[config.mk]
export PLATFORM = asap7
export DESIGN_NAME = mac_dot_pipe_flat
export DESIGN_NICKNAME = d
export VERILOG_FILES = /design/src/rtl/mac_dot_pipe_if.sv /design/src/rtl/mac_dot_pipe.sv /design/src/flat_wrapper.sv
export SDC_FILE = /design/constraint.sdc
export NUM_CORES = 1
export LEC_CHECK = 0
export ABC_CLOCK_PERIOD_IN_PS = 2130
export BUFFER_PORTS_ARGS = -buffer_cell BUFx2_ASAP7_75t_R
export CORE_MARGIN = 2
export CORE_UTILIZATION = 40
export CORNER = WC
export CTS_BUF_LIST = BUFx2_ASAP7_75t_R BUFx4_ASAP7_75t_R BUFx8_ASAP7_75t_R
export DETAILED_ROUTE_END_ITERATION = 10
export PLACE_DENSITY_LB_ADDON = 0.12
export SLEW_MARGIN = 0
export SYNTH_ARGS = -nofsm -noshare
export SYNTH_HDL_FRONTEND = slang
export SYNTH_SLANG_ARGS = --single-unit
[constraint.sdc]
# times in ps, capacitances in fF
create_clock -name clk -period 2130 [get_ports clk]
set_input_delay 0 -clock clk [delete_from_list [all_inputs] [get_ports clk]]
set_output_delay 0 -clock clk [all_outputs]
set_load 5 [all_outputs]
[src/rtl/mac_dot_pipe_if.sv]
// Sample-in / result-out bundle for the pipelined dot-product MAC.
// master drives samples and clear; slave is the MAC itself.
interface mac_dot_pipe_if #(
    parameter int DATA_W = 8,
    parameter int ACC_W  = 2*DATA_W+8,
    parameter int CNT_W  = 16
);
    logic              in_valid;
    logic [DATA_W-1:0] a;
    logic [DATA_W-1:0] b;
    logic              last;
    logic              clear;
    logic [ACC_W-1:0]  acc;
    logic [CNT_W-1:0]  count;
    logic [ACC_W-1:0]  result;
    logic              result_valid;
    logic              overflow;

    modport master (
        output in_valid, a, b, last, clear,
        input  acc, count, result, result_valid, overflow
    );

    modport slave (
        input  in_valid, a, b, last, clear,
        output acc, count, result, result_valid, overflow
    );
endinterface

[src/rtl/mac_dot_pipe.sv]
// Two-stage multiply-accumulate: stage 1 registers a*b, stage 2 folds it into
// the running frame sum with optional saturation and a sticky overflow flag.
module mac_dot_pipe #(
    parameter int DATA_W   = 8,
    parameter int ACC_W    = 2*DATA_W+8,
    parameter int CNT_W    = 16,
    parameter bit SIGNED   = 1'b0,
    parameter bit SATURATE = 1'b1
) (
    input  logic clk,
    input  logic rst_n,
    mac_dot_pipe_if.slave bus
);
    localparam int PW = 2*DATA_W;

    logic [PW-1:0]    aExt_d;
    logic [PW-1:0]    bExt_d;
    logic [PW-1:0]    prod_d;
    logic [PW-1:0]    prod_q;
    logic             v1_q;
    logic             l1_q;

    logic [ACC_W-1:0] prodExt_d;
    logic [ACC_W-1:0] base_d;
    logic [ACC_W:0]   sumWide_d;
    logic [ACC_W-1:0] sumRaw_d;
    logic [ACC_W-1:0] satVal_d;
    logic             ovf_d;
    logic [ACC_W-1:0] acc_d;
    logic [CNT_W-1:0] count_d;
    logic             overflow_d;

    logic [ACC_W-1:0] acc_q;
    logic [CNT_W-1:0] count_q;
    logic [ACC_W-1:0] result_q;
    logic             resultValid_q;
    logic             overflow_q;
    logic             first_q;

    // Extending both operands to full product width lets one multiplier serve
    // both signednesses; the low PW bits of the product are exact either way.
    always_comb begin
        aExt_d = {{DATA_W{1'b0}}, bus.a};
        bExt_d = {{DATA_W{1'b0}}, bus.b};
        if (SIGNED) begin
            aExt_d = {{DATA_W{bus.a[DATA_W-1]}}, bus.a};
            bExt_d = {{DATA_W{bus.b[DATA_W-1]}}, bus.b};
        end
        prod_d = aExt_d * bExt_d;
    end

    always_ff @(posedge clk or negedge rst_n) begin
        if (!rst_n) begin
            prod_q <= '0;
            v1_q   <= 1'b0;
            l1_q   <= 1'b0;
        end else if (bus.clear) begin
            prod_q <= '0;
            v1_q   <= 1'b0;
            l1_q   <= 1'b0;
        end else begin
            prod_q <= prod_d;
            v1_q   <= bus.in_valid;
            l1_q   <= bus.in_valid & bus.last;
        end
    end

    // A fresh frame starts from zero rather than the held previous sum.
    always_comb begin
        prodExt_d = ACC_W'(prod_q);
        if (SIGNED) begin
            prodExt_d = ACC_W'($signed(prod_q));
        end
        base_d    = first_q ? '0 : acc_q;
        sumWide_d = {1'b0, base_d} + {1'b0, prodExt_d};
        sumRaw_d  = sumWide_d[ACC_W-1:0];
        ovf_d     = sumWide_d[ACC_W];
        satVal_d  = '1;
        if (SIGNED) begin
            ovf_d    = (base_d[ACC_W-1] == prodExt_d[ACC_W-1]) &&
                       (sumRaw_d[ACC_W-1] != base_d[ACC_W-1]);
            satVal_d = base_d[ACC_W-1] ? {1'b1, {(ACC_W-1){1'b0}}}
                                       : {1'b0, {(ACC_W-1){1'b1}}};
        end
        acc_d      = (ovf_d && SATURATE) ? satVal_d : sumRaw_d;
        count_d    = first_q ? CNT_W'(1) : count_q + CNT_W'(1);
        overflow_d = (first_q ? 1'b0 : overflow_q) | ovf_d;
    end

    always_ff @(posedge clk or negedge rst_n) begin
        if (!rst_n) begin
            acc_q         <= '0;
            count_q       <= '0;
            result_q      <= '0;
            resultValid_q <= 1'b0;
            overflow_q    <= 1'b0;
            first_q       <= 1'b1;
        end else if (bus.clear) begin
            acc_q         <= '0;
            count_q       <= '0;
            resultValid_q <= 1'b0;
            overflow_q    <= 1'b0;
            first_q       <= 1'b1;
        end else begin
            resultValid_q <= 1'b0;
            if (v1_q) begin
                acc_q      <= acc_d;
                count_q    <= count_d;
                overflow_q <= overflow_d;
                if (l1_q) begin
                    result_q      <= acc_d;
                    resultValid_q <= 1'b1;
                    first_q       <= 1'b1;
                end else begin
                    first_q <= 1'b0;
                end
            end
        end
    end

    assign bus.acc          = acc_q;
    assign bus.count        = count_q;
    assign bus.result       = result_q;
    assign bus.result_valid = resultValid_q;
    assign bus.overflow     = overflow_q;
endmodule

[src/flat_wrapper.sv]
// flat-port wrapper written by rule: the top's interface ports become plain ports
module mac_dot_pipe_flat 
#(
    parameter int DATA_W   = 8,
    parameter int ACC_W    = 2*DATA_W+8,
    parameter int CNT_W    = 16,
    parameter bit SIGNED   = 1'b0,
    parameter bit SATURATE = 1'b1
)
  (clk, rst_n, bus_in_valid, bus_a, bus_b, bus_last, bus_clear, bus_acc, bus_count, bus_result, bus_result_valid, bus_overflow);
  mac_dot_pipe_if #(.DATA_W(DATA_W), .ACC_W(ACC_W), .CNT_W(CNT_W)) bus_i ();
  input  logic clk;
  input  logic rst_n;
  input wire logic [$bits(bus_i.in_valid)-1:0] bus_in_valid;
  input wire logic [$bits(bus_i.a)-1:0] bus_a;
  input wire logic [$bits(bus_i.b)-1:0] bus_b;
  input wire logic [$bits(bus_i.last)-1:0] bus_last;
  input wire logic [$bits(bus_i.clear)-1:0] bus_clear;
  output wire logic [$bits(bus_i.acc)-1:0] bus_acc;
  output wire logic [$bits(bus_i.count)-1:0] bus_count;
  output wire logic [$bits(bus_i.result)-1:0] bus_result;
  output wire logic [$bits(bus_i.result_valid)-1:0] bus_result_valid;
  output wire logic [$bits(bus_i.overflow)-1:0] bus_overflow;
  assign bus_i.in_valid = bus_in_valid;
  assign bus_i.a = bus_a;
  assign bus_i.b = bus_b;
  assign bus_i.last = bus_last;
  assign bus_i.clear = bus_clear;
  assign bus_acc = bus_i.acc;
  assign bus_count = bus_i.count;
  assign bus_result = bus_i.result;
  assign bus_result_valid = bus_i.result_valid;
  assign bus_overflow = bus_i.overflow;
  mac_dot_pipe #(.DATA_W(DATA_W), .ACC_W(ACC_W), .CNT_W(CNT_W), .SIGNED(SIGNED), .SATURATE(SATURATE)) u_core (.clk(clk), .rst_n(rst_n), .bus(bus_i));
endmodule
======== Word-level counts from Yosys, hierarchy flattened ========
Index checks and enable logic that the tools add are counted.
storage, ports and cells
  output and inout port bits .............. 66
  bits in registers ....................... 85
  logic and storage cells ................. 35
  input port bits ......................... 21
cells by class
  multipliers ............................. 1
  bitwise gates (word level) .............. 3
  $add $sub $neg .......................... 2
  reduce and logical (&&, ||, !) cells .... 2
  muxes and demuxes ....................... 18
operators with widths
  kind                     count
  $mux W24                 4
  $mux W16                 4
  $add A24 B16 Y25         1
  $add A16 B1 Y16 const B  1
  $mul A8 B8 Y16           1
  $mux W1                  10
  $reduce_and A3 Y1        1
  $reduce_bool A2 Y1       1
  $and A1 B1 Y1            1
  $not A1 Y1               1
  $or A1 B1 Y1             1

======== Longest topological paths before layout ========
Gate-level depths: netlist (run 1).
  depth in word-level cells ............... 5
  mapped depth ............................ 21
  mapped depth without buffers ............ 20

======== Worst setup path before layout (run 1) ========
Ideal clock, no wire load.
  path kind ............................... input -> register
  start ................................... input bus_a[1]
  end ..................................... register u_core.prod_q[15]
  stages on the path ...................... 21
  slack ................................... 1158.1 ps
  arrival ................................. 936.1 ps
  setup time .............................. 35.9 ps
  buffers on the path ..................... 1
  cell sequence ........................... BUFx2 AND2x2 AND3x1 FAx1 XOR2x2 FAx1 INVx1 FAx1 INVx1 FAx1 INVx1 FAx1 MAJx2 MAJx2 MAJx2 AO21x1 OA211x2 OR3x1 MAJx2 OA21x2 NOR2x1
between the ends
  word-level cells in the longest chain between the ends .. 2
RTL lines
  what                    line                text
  start: declaration      flat_wrapper.sv:15  input wire logic [$bits(bus_i.a)-1:0] bus_a;
  $mul A8 B8 Y16          mac_dot_pipe.sv:49  prod_d = aExt_d * bExt_d;
  $mux W16                mac_dot_pipe.sv:57  end else if (bus.clear) begin
  end signal: assignment  mac_dot_pipe.sv:62  prod_q <= prod_d;
  end: declaration        mac_dot_pipe.sv:19  logic [PW-1:0] prod_q;
Every way passes these cells.
A chain may end at the register's enable or synchronous reset.

======== Final worst setup path (run 1) ========
Ends and elaborated chain as after synthesis.

==> results of run 1 <==
[per-stage QoR]
stage,setup WS [ps],total power [W]
floorplan,1158,0.0001126
global placement,1120,0.0001220
detailed placement,1109,0.0001223
CTS,1168,0.0001449
global route,1135,0.0001501
finish,1169,0.0001436
[final cells by class]
| type | instances | area [µm²] |
|---|---|---|
| tap | 120 | 3.499 |
| multi-input combinational | 572 | 64.53 |
| clock buffer | 9 | 0.9185 |
| tie | 85 | 3.718 |
| clock inverter | 7 | 0.9040 |
| inverter | 139 | 6.211 |
| fill | 1508 | 143.6 |
| timing repair buffer | 116 | 8.602 |
| sequential | 85 | 32.22 |
[Yosys cell counts (all sizes together)]
cell and n:
NOR3 1, AND5 1, AOI21 10, OA211 12, MAJ 18, OR4 5, XNOR2 45, NOR2 28
OA31 3, XOR2 20, NAND2 49, OA33 1, AOI211 2, AO31 2, FA 38, INV 139
AOI221 1, AOI22 1, OR3 42, OAI21 8, DFFASRHQN 85, OA221 1, OAI22 1, AO33 1
AND3 38, AO32 11, OA21 53, AND4 9, AO22 2, AO221 5, AO211 1, BUF 54
AND2 87, TIEHI 1, OR5 3, AO21 44, OR2 25, OA22 4
[where the power goes]
part           internal (W)  switching, W  total (W)
registers         0.0000336    0.00000522  0.0000390
clock network    0.00000763     0.0000146  0.0000223
logic             0.0000422     0.0000391  0.0000823
total             0.0000834     0.0000589   0.000144
[critical path: cells and delay by family]
kind / cells / cell delay, ps
AOI/OAI and AO/OA: 3 / 146
adders and majority gates: 9 / 468
xor gates and xnor gates: 1 / 74
buffers and inverters: 6 / 174
and+or+nand+nor: 4 / 163
[flip-flops by register name, indices dropped and copies added (netlist names)]
signal                   flops
u_core.v1_q                  1
u_core.bus.acc              24
u_core.first_q               1
u_core.bus.count            16
u_core.prod_q               16
u_core.bus.result           24
u_core.bus.result_valid      1
u_core.bus.overflow          1
u_core.l1_q                  1
[layer usage]
metal / vias up / share of wire / GRT usage
M1: 2888 / - / -
M2: 4276 / 0.41 / 0.1539
M3: 323 / 0.50 / 0.1379
M4: 62 / 0.065 / 0.01474
M5: 0 / 0.022 / 0.01379
M6: 0 / 0 / 0
M7: - / 0 / 0
[how the worst min path moves through the flow]
stage	end	slack, ps	cells after the start	start
after floorplan	u_core.first_q	-43	0	rst_n
after global placement	u_core.l1_q	32	2	bus_last
after detailed placement	u_core.l1_q	32	2	bus_last
after CTS	u_core.v1_q	3	5	bus_in_valid
after global routing	u_core.bus.count[14]	5	5	rst_n
final	u_core.bus.count[14]	4	5	rst_n
[cell families (layout without fill, tap and decap cells)]
kind of cell             count (synthesis)  after routing  synth area share
AND/OR/NAND/NOR                        288            288            0.2381
AO/OA/AOI/OAI                          163            163            0.1705
other                                    1             85         0.0004063
flip-flops                              85             85            0.2993
buffers and inverters                  193            271            0.1009
adder cells (fa/ha/maj)                 56             56           0.09399
XOR/XNOR                                65             65           0.09683
==> impl_metrics.csv, run 1 <==
group,metric,value,unit
layout,num_antenna_cells,0,
route,m2_length,933,µm
power,ir_drop,0.0005907,V
die,die_w,20.41,µm
sta,drv_slew,0,
cts,cts_hold_buf,23,
yosys,synthCells,851,
critical_path,max_stage_delay,107,ps
global_routing,grt_pass1_vias,7012,
die,core_region_area,264.2,µm²
cts,numClockSinks,85,
yosys,synth-seq-cells,85,
route,drt-initial-drc-count,204,
sta,finClkSkew,8.961,ps
yosys,synth-seq-area-share,0.2993,
yosys,yosysTopAreaCellShare,0.2993,
critical_path,worst-setup-path-type,"input pin to register",
worst_hold_path,hp-class,"input pin to async pin",
cts,htreeDepth,3,
layout,stdcell_area,120.6,µm²
cts,cts_setup_buffers,0,
route,drtAntennaViolNets,0,
cts,clock_latency,99,ps
route,vias,7549,
power,power_density,1191,mW/mm²
layout,final_cell_mix,"INVx1, BUFx2, AND2x2",
sta,final.setup.tns,0,ps
power,cellLeakagePower,1291,nW
yosys,synth_area,107.7,µm²
die,die_area,416.4,µm²
global_routing,grt_pass1_wl,3.593,mm
cts,cts_made_buffers,9,
cts,root_buffer,"BUFx4",
route,drc_errors,0,
sta,max_freq,1041,MHz
layout,syn2layout_area_growth,12.03,%
placed_design,place_area,116.9,µm²
run,maxCapViolations,0,
critical_path,path_common_cell,"FAx1",
route,viasPerCell,6.663,
critical_path,cp.required,2196,ps
die,rows,60,
sta,slew_headroom,0.3142,
layout,drive_gt1_frac,0.4097,
sta,min_period,960.8,ps
sta,timing_worst_slew_pin_value,219.4,ps
layout,final_nets,1067,
die,io_pins,87,
placed_design,place_inst,1093,
route,drt-pass1-iter-count,3,
route,wl_m4,147,µm
sta,holdWs,3.634,ps
critical_path,endpoint,"u_core.prod_q[15]",
route,routed-wl-m3,1.132,mm
critical_path,critPathMaxFanout,10,
critical_path,arrival,1027,ps
critical_path,endpoint_kind,"register",
cts,cts_tree,"built",
global_routing,grt_max_degree,56,
placed_design,dpl.hpwl,1.745,mm
sta,period_share,0.4511,
layout,fin_cells,1133,
yosys,synth_cell_types,47,
layout,fin_util,0.4565,
critical_path,cp-startpoint,"bus_a[1]",
yosys,syn-mean-instance-area,0.1265,µm²
global_routing,grt-ovfl-total,0,
critical_path,r2r-start,"u_core.first_q",
yosys,synth_top_area_cell,"DFFASRHQNx1",
placed_design,io_buffers,86,
die,die_h,20.41,µm
placed_design,place.gp.congestion,0.5508,
critical_path,crit_path_start_kind,"input pin",
critical_path,cpMaxStageDelayCell,"FAx1",
layout,layout_commonest_cell,"INVx1",
sta,hold_viol_final,0,
critical_path,path_cells,"BUFx2 -> BUFx2 -> AND2x2 -> AND3x1 -> FAx1 -> XOR2x2 -> FAx1 -> INVx1 -> FAx1 -> INVx1 -> FAx1 -> INVx1 -> FAx1 -> MAJx2 -> MAJx2 -> MAJx2 -> AO21x1 -> OA211x2 -> OR3x1 -> MAJx2 -> OA21x2 -> NOR2x1 -> BUFx2",
route,wl,2.263,mm
cts,clk_pin_slew,48,ps
yosys,synth_area_leaders,"DFFASRHQNx1, FAx1, AND2x2, XNOR2x2, INVx1",
status,status,"complete, no violations",
die,floorplan.initialDensity,0.4075,
global_routing,track_usage,0.06612,
route,wire_per_inst,1.997,µm
critical_path,ff2ff_path_depth,13,
critical_path,r2r_end,"u_core.bus.acc[21]",
sta,setup_viol,0,
critical_path,rrSetupSlack,1197,ps
cts,clk_path_buf_depth,2,
sta,rsz0062_at_grt,"no",
yosys,synth_warnings,1,
No activity file was read; power rests on OpenSTA's default activity.
==> run 2, diff against run 1 <==
--- a/config.mk
+++ b/config.mk
@@ -5,7 +5,7 @@
 export SDC_FILE = /design/constraint.sdc
 export NUM_CORES = 1
 export LEC_CHECK = 0
-export ABC_CLOCK_PERIOD_IN_PS = 2130
+export ABC_CLOCK_PERIOD_IN_PS = 875
 export BUFFER_PORTS_ARGS = -buffer_cell BUFx2_ASAP7_75t_R
 export CORE_MARGIN = 2
 export CORE_UTILIZATION = 40
==> constraint.sdc (replaced) <==
# times in ps, capacitances in fF
create_clock -name clk -period 875 [get_ports clk]
set_input_delay 0 -clock clk [delete_from_list [all_inputs] [get_ports clk]]
set_output_delay 0 -clock clk [all_outputs]
set_load 5 [all_outputs]
==> impl_metrics.csv, run 2 (synthesis gave the netlist of run 1 again) <==
group,metric,value,unit
critical_path,max_stage_delay,104,ps
cts,clk_pin_slew,48,ps
sta,hold_viol_final,0,
critical_path,path_cells,"BUFx2 -> BUFx6f -> AND2x2 -> FAx1 -> XOR2x2 -> FAx1 -> INVx1 -> FAx1 -> INVx1 -> FAx1 -> MAJx2 -> MAJx2 -> MAJx2 -> AO21x1 -> OA211x2 -> OR3x1 -> MAJx2 -> OA21x2 -> NOR2x1 -> BUFx2",
sta,max_freq,1161,MHz
route,wl_m4,140,µm
route,drt-initial-drc-count,213,
cts,cts_made_buffers,9,
layout,final_cell_mix,"BUFx2, INVx1, AND2x2, DFFASRHQNx1, TIEHIx1",
route,wire_per_inst,1.879,µm
sta,timing_worst_slew_pin_value,207.5,ps
critical_path,crit_path_start_kind,"input pin",
global_routing,grt_max_degree,57,
power,ir_drop,0.001303,V
die,io_pins,87,
route,wl,2.232,mm
die,rows,60,
cts,cts_tree,"built",
layout,syn2layout_area_growth,16.24,%
power,totalPowerFinal,0.0003602,W
route,drtAntennaViolNets,0,
sta,period_share,0.9843,
die,die_h,20.41,µm
global_routing,track_usage,0.06546,
die,core_region_area,264.2,µm²
global_routing,grt_pass1_vias,7073,
sta,setup_viol,0,
route,routed-wl-m3,1.119,mm
power,pwr-share-seq,0.263,
sta,worst_slack,13.78,ps
layout,layout_commonest_cell,"BUFx2",
critical_path,cp.required,940,ps
layout,final_nets,1122,
placed_design,dpl.hpwl,1.781,mm
sta,drv_slew,0,
route,drc_errors,0,
sta,min_period,861.2,ps
layout,drive_gt1_frac,0.4410,
run,maxCapViolations,0,
power,switching_power,0.0001459,W
cts,clock_latency,98,ps
sta,slew_headroom,0.3516,
cts,numClockSinks,85,
die,floorplan.initialDensity,0.4075,
sta,finClkSkew,9.485,ps
status,status,"complete, no violations",
placed_design,post-place-ws,-73.45,ps
route,m2_length,927,µm
power,switching_share,0.4052,
die,die_w,20.41,µm
cts,htreeDepth,3,
worst_hold_path,hp-class,"input pin to async pin",
power,p_int,0.0002129,W
power,p_clk_frac,0.149,
power,power_density,2878,mW/mm²
route,viasPerCell,6.423,
placed_design,place.gp.congestion,0.5592,
critical_path,arrival,926,ps
global_routing,grt-ovfl-total,0,
power,cellLeakagePower,1364,nW
route,vias,7630,
route,drt-pass1-iter-count,4,
critical_path,critPathMaxFanout,5,
die,die_area,416.4,µm²
cts,clk_path_buf_depth,2,
global_routing,grt_pass1_wl,3.583,mm
cts,root_buffer,"BUFx4",
critical_path,endpoint_kind,"register",
layout,num_antenna_cells,0,
power,p_comb_frac,0.588,
layout,nFillCells,1525,
critical_path,cpMaxStageDelayCell,"FAx1",
placed_design,io_buffers,86,
critical_path,ff2ff_path_depth,13,
critical_path,worst-setup-path-type,"input pin to register",
-- run 2: changes by cell type in the layout (fill, tap and decap cells not counted), sizes merged --
cell / delta
BUF: +55
-- run 2: path summary, 6_finish.rpt --
path,startpoint,to,slack [ps]
hold / removal,rst_n,u_core.bus.count[14],1
setup / recovery,bus_b[3],u_core.prod_q[15],14
min in group clk,bus_in_valid,u_core.v1_q,8
setup reg to reg,u_core.first_q,u_core.bus.acc[17],32
max in group asynchronous,rst_n,u_core.prod_q[13],785
hold reg to reg,u_core.bus.overflow,u_core.bus.overflow,100
-- run 2: power groups by stage --
stage / registers (W) / clock network (W) / logic [W]
CTS: 0.0000946 / 0.0000548 / 0.000212
finish: 0.0000946 / 0.0000536 / 0.000212
global route: 0.0000956 / 0.0000579 / 0.000224
global placement: 0.0000966 / 0 / 0.000210
detailed placement: 0.0000967 / 0 / 0.000210
floorplan: 0.0000919 / 0 / 0.000182
-- run 2: what timing repair did --
item	CTS	global route
endpoints found under the hold margin	65	0
setup endpoints to repair	0	1
setup buffers	0	7
hold buffers	18	0
-- run 2: final cells by class --
class / instances / area (µm²) / share of cell area
well taps: 120 / 3.499 / 0.02796
flip-flops and latches: 85 / 32.22 / 0.2575
clock buffers: 9 / 0.9185 / 0.007340
inverters: 139 / 6.211 / 0.04963
multi-input cells: 572 / 64.71 / 0.5171
clock inverters: 7 / 0.9040 / 0.007224
tie cells: 85 / 3.718 / 0.02971
repair buffers: 171 / 12.96 / 0.1036
-- run 2: metrics by stage --
stage / cells / hold WS [ps] / cell area (µm²) / util / setup TNS [ps]
after detailed placement: 1147 / 32.18 / 121.4 / 0.4595 / -129.9
after floorplan: 935 / -42.84 / 112.7 / - / -104.7
after global placement: 1147 / 31.91 / 121.4 / 0.4595 / -108.3
after CTS: 1181 / 3.169 / 124.6 / 0.4717 / 0
after global routing: 1188 / 0.6028 / 125.1 / 0.4737 / -6.219
final: 1188 / 1.246 / 125.1 / 0.4737 / 0
-- run 2: routing by layer --
| metal | up-vias | GRT usage | part of all wire |
|---|---|---|---|
| M7 | - | 0 | 0 |
| M6 | 0 | 0 | 0 |
| M5 | 0 | 0.01350 | 0.020 |
| M4 | 49 | 0.01587 | 0.063 |
| M3 | 268 | 0.1349 | 0.50 |
| M2 | 4314 | 0.1533 | 0.42 |
| M1 | 2999 | - | - |
-- run 2: worst max-delay path: cells and delay by family --
family,cells,cell delay [ps]
AOI/OAI and AO/OA,3,132
xor gates and xnor gates,1,70
adders and majority gates,8,471
buffers and inverters,5,152
and+or+nand+nor,3,98
==> run 3, diff against run 2 <==
--- a/config.mk
+++ b/config.mk
@@ -5,12 +5,12 @@
 export SDC_FILE = /design/constraint.sdc
 export NUM_CORES = 1
 export LEC_CHECK = 0
-export ABC_CLOCK_PERIOD_IN_PS = 875
+export ABC_CLOCK_PERIOD_IN_PS = 955
 export BUFFER_PORTS_ARGS = -buffer_cell BUFx2_ASAP7_75t_R
 export CORE_MARGIN = 2
 export CORE_UTILIZATION = 40
 export CORNER = WC
-export CTS_BUF_LIST = BUFx2_ASAP7_75t_R BUFx4_ASAP7_75t_R BUFx8_ASAP7_75t_R
+export CTS_BUF_LIST = BUFx8_ASAP7_75t_R
 export DETAILED_ROUTE_END_ITERATION = 10
 export PLACE_DENSITY_LB_ADDON = 0.12
 export SLEW_MARGIN = 0
==> constraint.sdc (replaced) <==
# times in ps, capacitances in fF
create_clock -name clk -period 955 [get_ports clk]
set_input_delay 0 -clock clk [delete_from_list [all_inputs] [get_ports clk]]
set_output_delay 0 -clock clk [all_outputs]
set_load 5 [all_outputs]
==> impl_metrics.csv, run 3 (synthesis gave the netlist of run 1 again) <==
group,metric,value,unit
status,status,"complete, no violations",
route,vias,7525,
critical_path,path_cells,"BUFx2 -> BUFx2 -> AND2x2 -> FAx1 -> INVx1 -> FAx1 -> XOR2x2 -> FAx1 -> INVx1 -> FAx1 -> INVx1 -> FAx1 -> MAJx2 -> MAJx2 -> MAJx2 -> AO21x1 -> OA211x2 -> OR3x1 -> MAJx2 -> OA21x2 -> NOR2x1",
layout,nFillCells,1487,
global_routing,grt-ovfl-total,0,
cts,clock_latency,79,ps
sta,finClkSkew,5.728,ps
critical_path,critPathMaxFanout,7,
cts,numClockSinks,85,
critical_path,max_stage_delay,101,ps
critical_path,cp.required,1001,ps
critical_path,rrSetupSlack,91,ps
route,viasPerCell,6.578,
die,die_area,416.4,µm²
die,die_w,20.41,µm
cts,clk_path_buf_depth,2,
worst_hold_path,hp-class,"input pin to register",
sta,setup_viol,0,
placed_design,post-place-ws,1.903,ps
sta,timing_worst_slew_pin_value,234.6,ps
critical_path,path_common_cell,"FAx1",
sta,max_freq,1120,MHz
layout,stdcell_area,122.2,µm²
die,die_h,20.41,µm
cts,htreeDepth,3,
critical_path,crit_path_start_kind,"input pin",
cts,root_buffer,"BUFx8",
sta,hold_viol_final,0,
die,io_pins,87,
layout,final_cell_mix,"INVx1, BUFx2, AND2x2",
sta,drv_slew,0,
sta,min_period,892.6,ps
power,ir_drop,0.001411,V
die,core_region_area,264.2,µm²
layout,num_antenna_cells,0,
sta,final.setup.tns,0,ps
placed_design,dpl.hpwl,1.780,mm
route,drtAntennaViolNets,0,
route,drt-pass1-iter-count,3,
die,rows,60,
global_routing,grt_pass1_wl,3.593,mm
route,wire_per_inst,1.951,µm
cts,clk_pin_slew,25,ps
route,drc_errors,0,
sta,period_share,0.9346,
placed_design,io_buffers,86,
sta,rsz0062_at_grt,"no",
layout,layout_commonest_cell,"INVx1",
critical_path,worst-setup-path-type,"input pin to register",
layout,syn2layout_area_growth,13.47,%
critical_path,arrival,939,ps
sta,worst_slack,62.44,ps
placed_design,place_area,118.5,µm²
cts,cts_made_buffers,9,
power,power_density,2734,mW/mm²
route,drt-initial-drc-count,149,
global_routing,grt_max_degree,50,
die,floorplan.initialDensity,0.4075,
global_routing,grt_pass1_vias,7066,
cts,cts_tree,"built",
placed_design,place.gp.congestion,0.5606,
layout,drive_gt1_frac,0.4160,
sta,slew_headroom,0.2667,
power,cellLeakagePower,1321,nW
critical_path,cpMaxStageDelayCell,"FAx1",
run,maxCapViolations,0,
route,wl,2.232,mm
layout,final_nets,1078,
critical_path,endpoint_kind,"register",
global_routing,track_usage,0.06599,
==> run 3: cell count changes in the layout (fill, tap and decap cells not counted), sizes merged <==
cell  change
INV       -1
BUF      -43
==> run 3: path summary, 6_finish.rpt <==
kind | startpoint | to | cells after the start
min in group asynchronous | rst_n | u_core.first_q | 5
worst max-delay path | bus_a[0] | u_core.prod_q[15] | 21
worst max register to register | u_core.first_q | u_core.bus.acc[12] | 13
worst min register to register | u_core.bus.overflow | u_core.bus.overflow | 2
worst min-delay path | bus_in_valid | u_core.v1_q | 4
max in group asynchronous | rst_n | u_core.bus.result[16] | 5
==> run 3: layer usage <==
metal | global-route usage | vias up | wire, µm
M1 | - | 2910 | -
M2 | 0.1509 | 4277 | 919
M3 | 0.1403 | 280 | 1133
M4 | 0.01578 | 58 | 137
M5 | 0.01196 | 0 | 41
M6 | 0 | 0 | 0
M7 | 0 | - | 0
==> run 3: where the power goes <==
group	switching [W]	leakage, nW	internal (W)	total (W)
sequential	0.0000116	176	0.0000754	0.0000871
combinational	0.0000873	1100	0.0000959	0.000184
clock	0.0000319	42.1	0.0000307	0.0000626
total	0.000131	1320	0.000202	0.000334
==> run 3: cell type report <==
cell class | count | area, µm² | share of cell area
flip-flops and latches | 85 | 32.22 | 0.2638
inverters | 139 | 6.211 | 0.05084
well taps | 120 | 3.499 | 0.02864
tie cells | 85 | 3.718 | 0.03043
clock inverters | 6 | 0.7727 | 0.006325
repair buffers | 127 | 9.404 | 0.07698
multi-input cells | 572 | 64.59 | 0.5287
clock buffers | 10 | 1.750 | 0.01432
==> run 3: what timing repair did <==
action,CTS,global route
hold buffers,14,0
setup buffers,0,0
endpoints found under the hold margin,58,0
==> run 3: through the flow <==
stage | hold slack, ps | power [W] | utilization | std cells
floorplan | -42.84 | 0.0002498 | - | 935
global placement | 31.67 | 0.0002734 | 0.4486 | 1114
detailed placement | 32.14 | 0.0002738 | 0.4486 | 1114
CTS | 1.899 | 0.0003371 | 0.4624 | 1144
global route | 1.583 | 0.0003492 | 0.4624 | 1144
finish | 5.879 | 0.0003340 | 0.4624 | 1144
==> run 3: critical path, delay by kind of cell <==
kind | cells | cell delay [ps]
XOR/XNOR | 1 | 67
buffers and inverters | 5 | 150
adder cells (fa/ha/maj) | 9 | 476
AND/OR/NAND/NOR | 3 | 107
AO/OA/AOI/OAI | 3 | 136
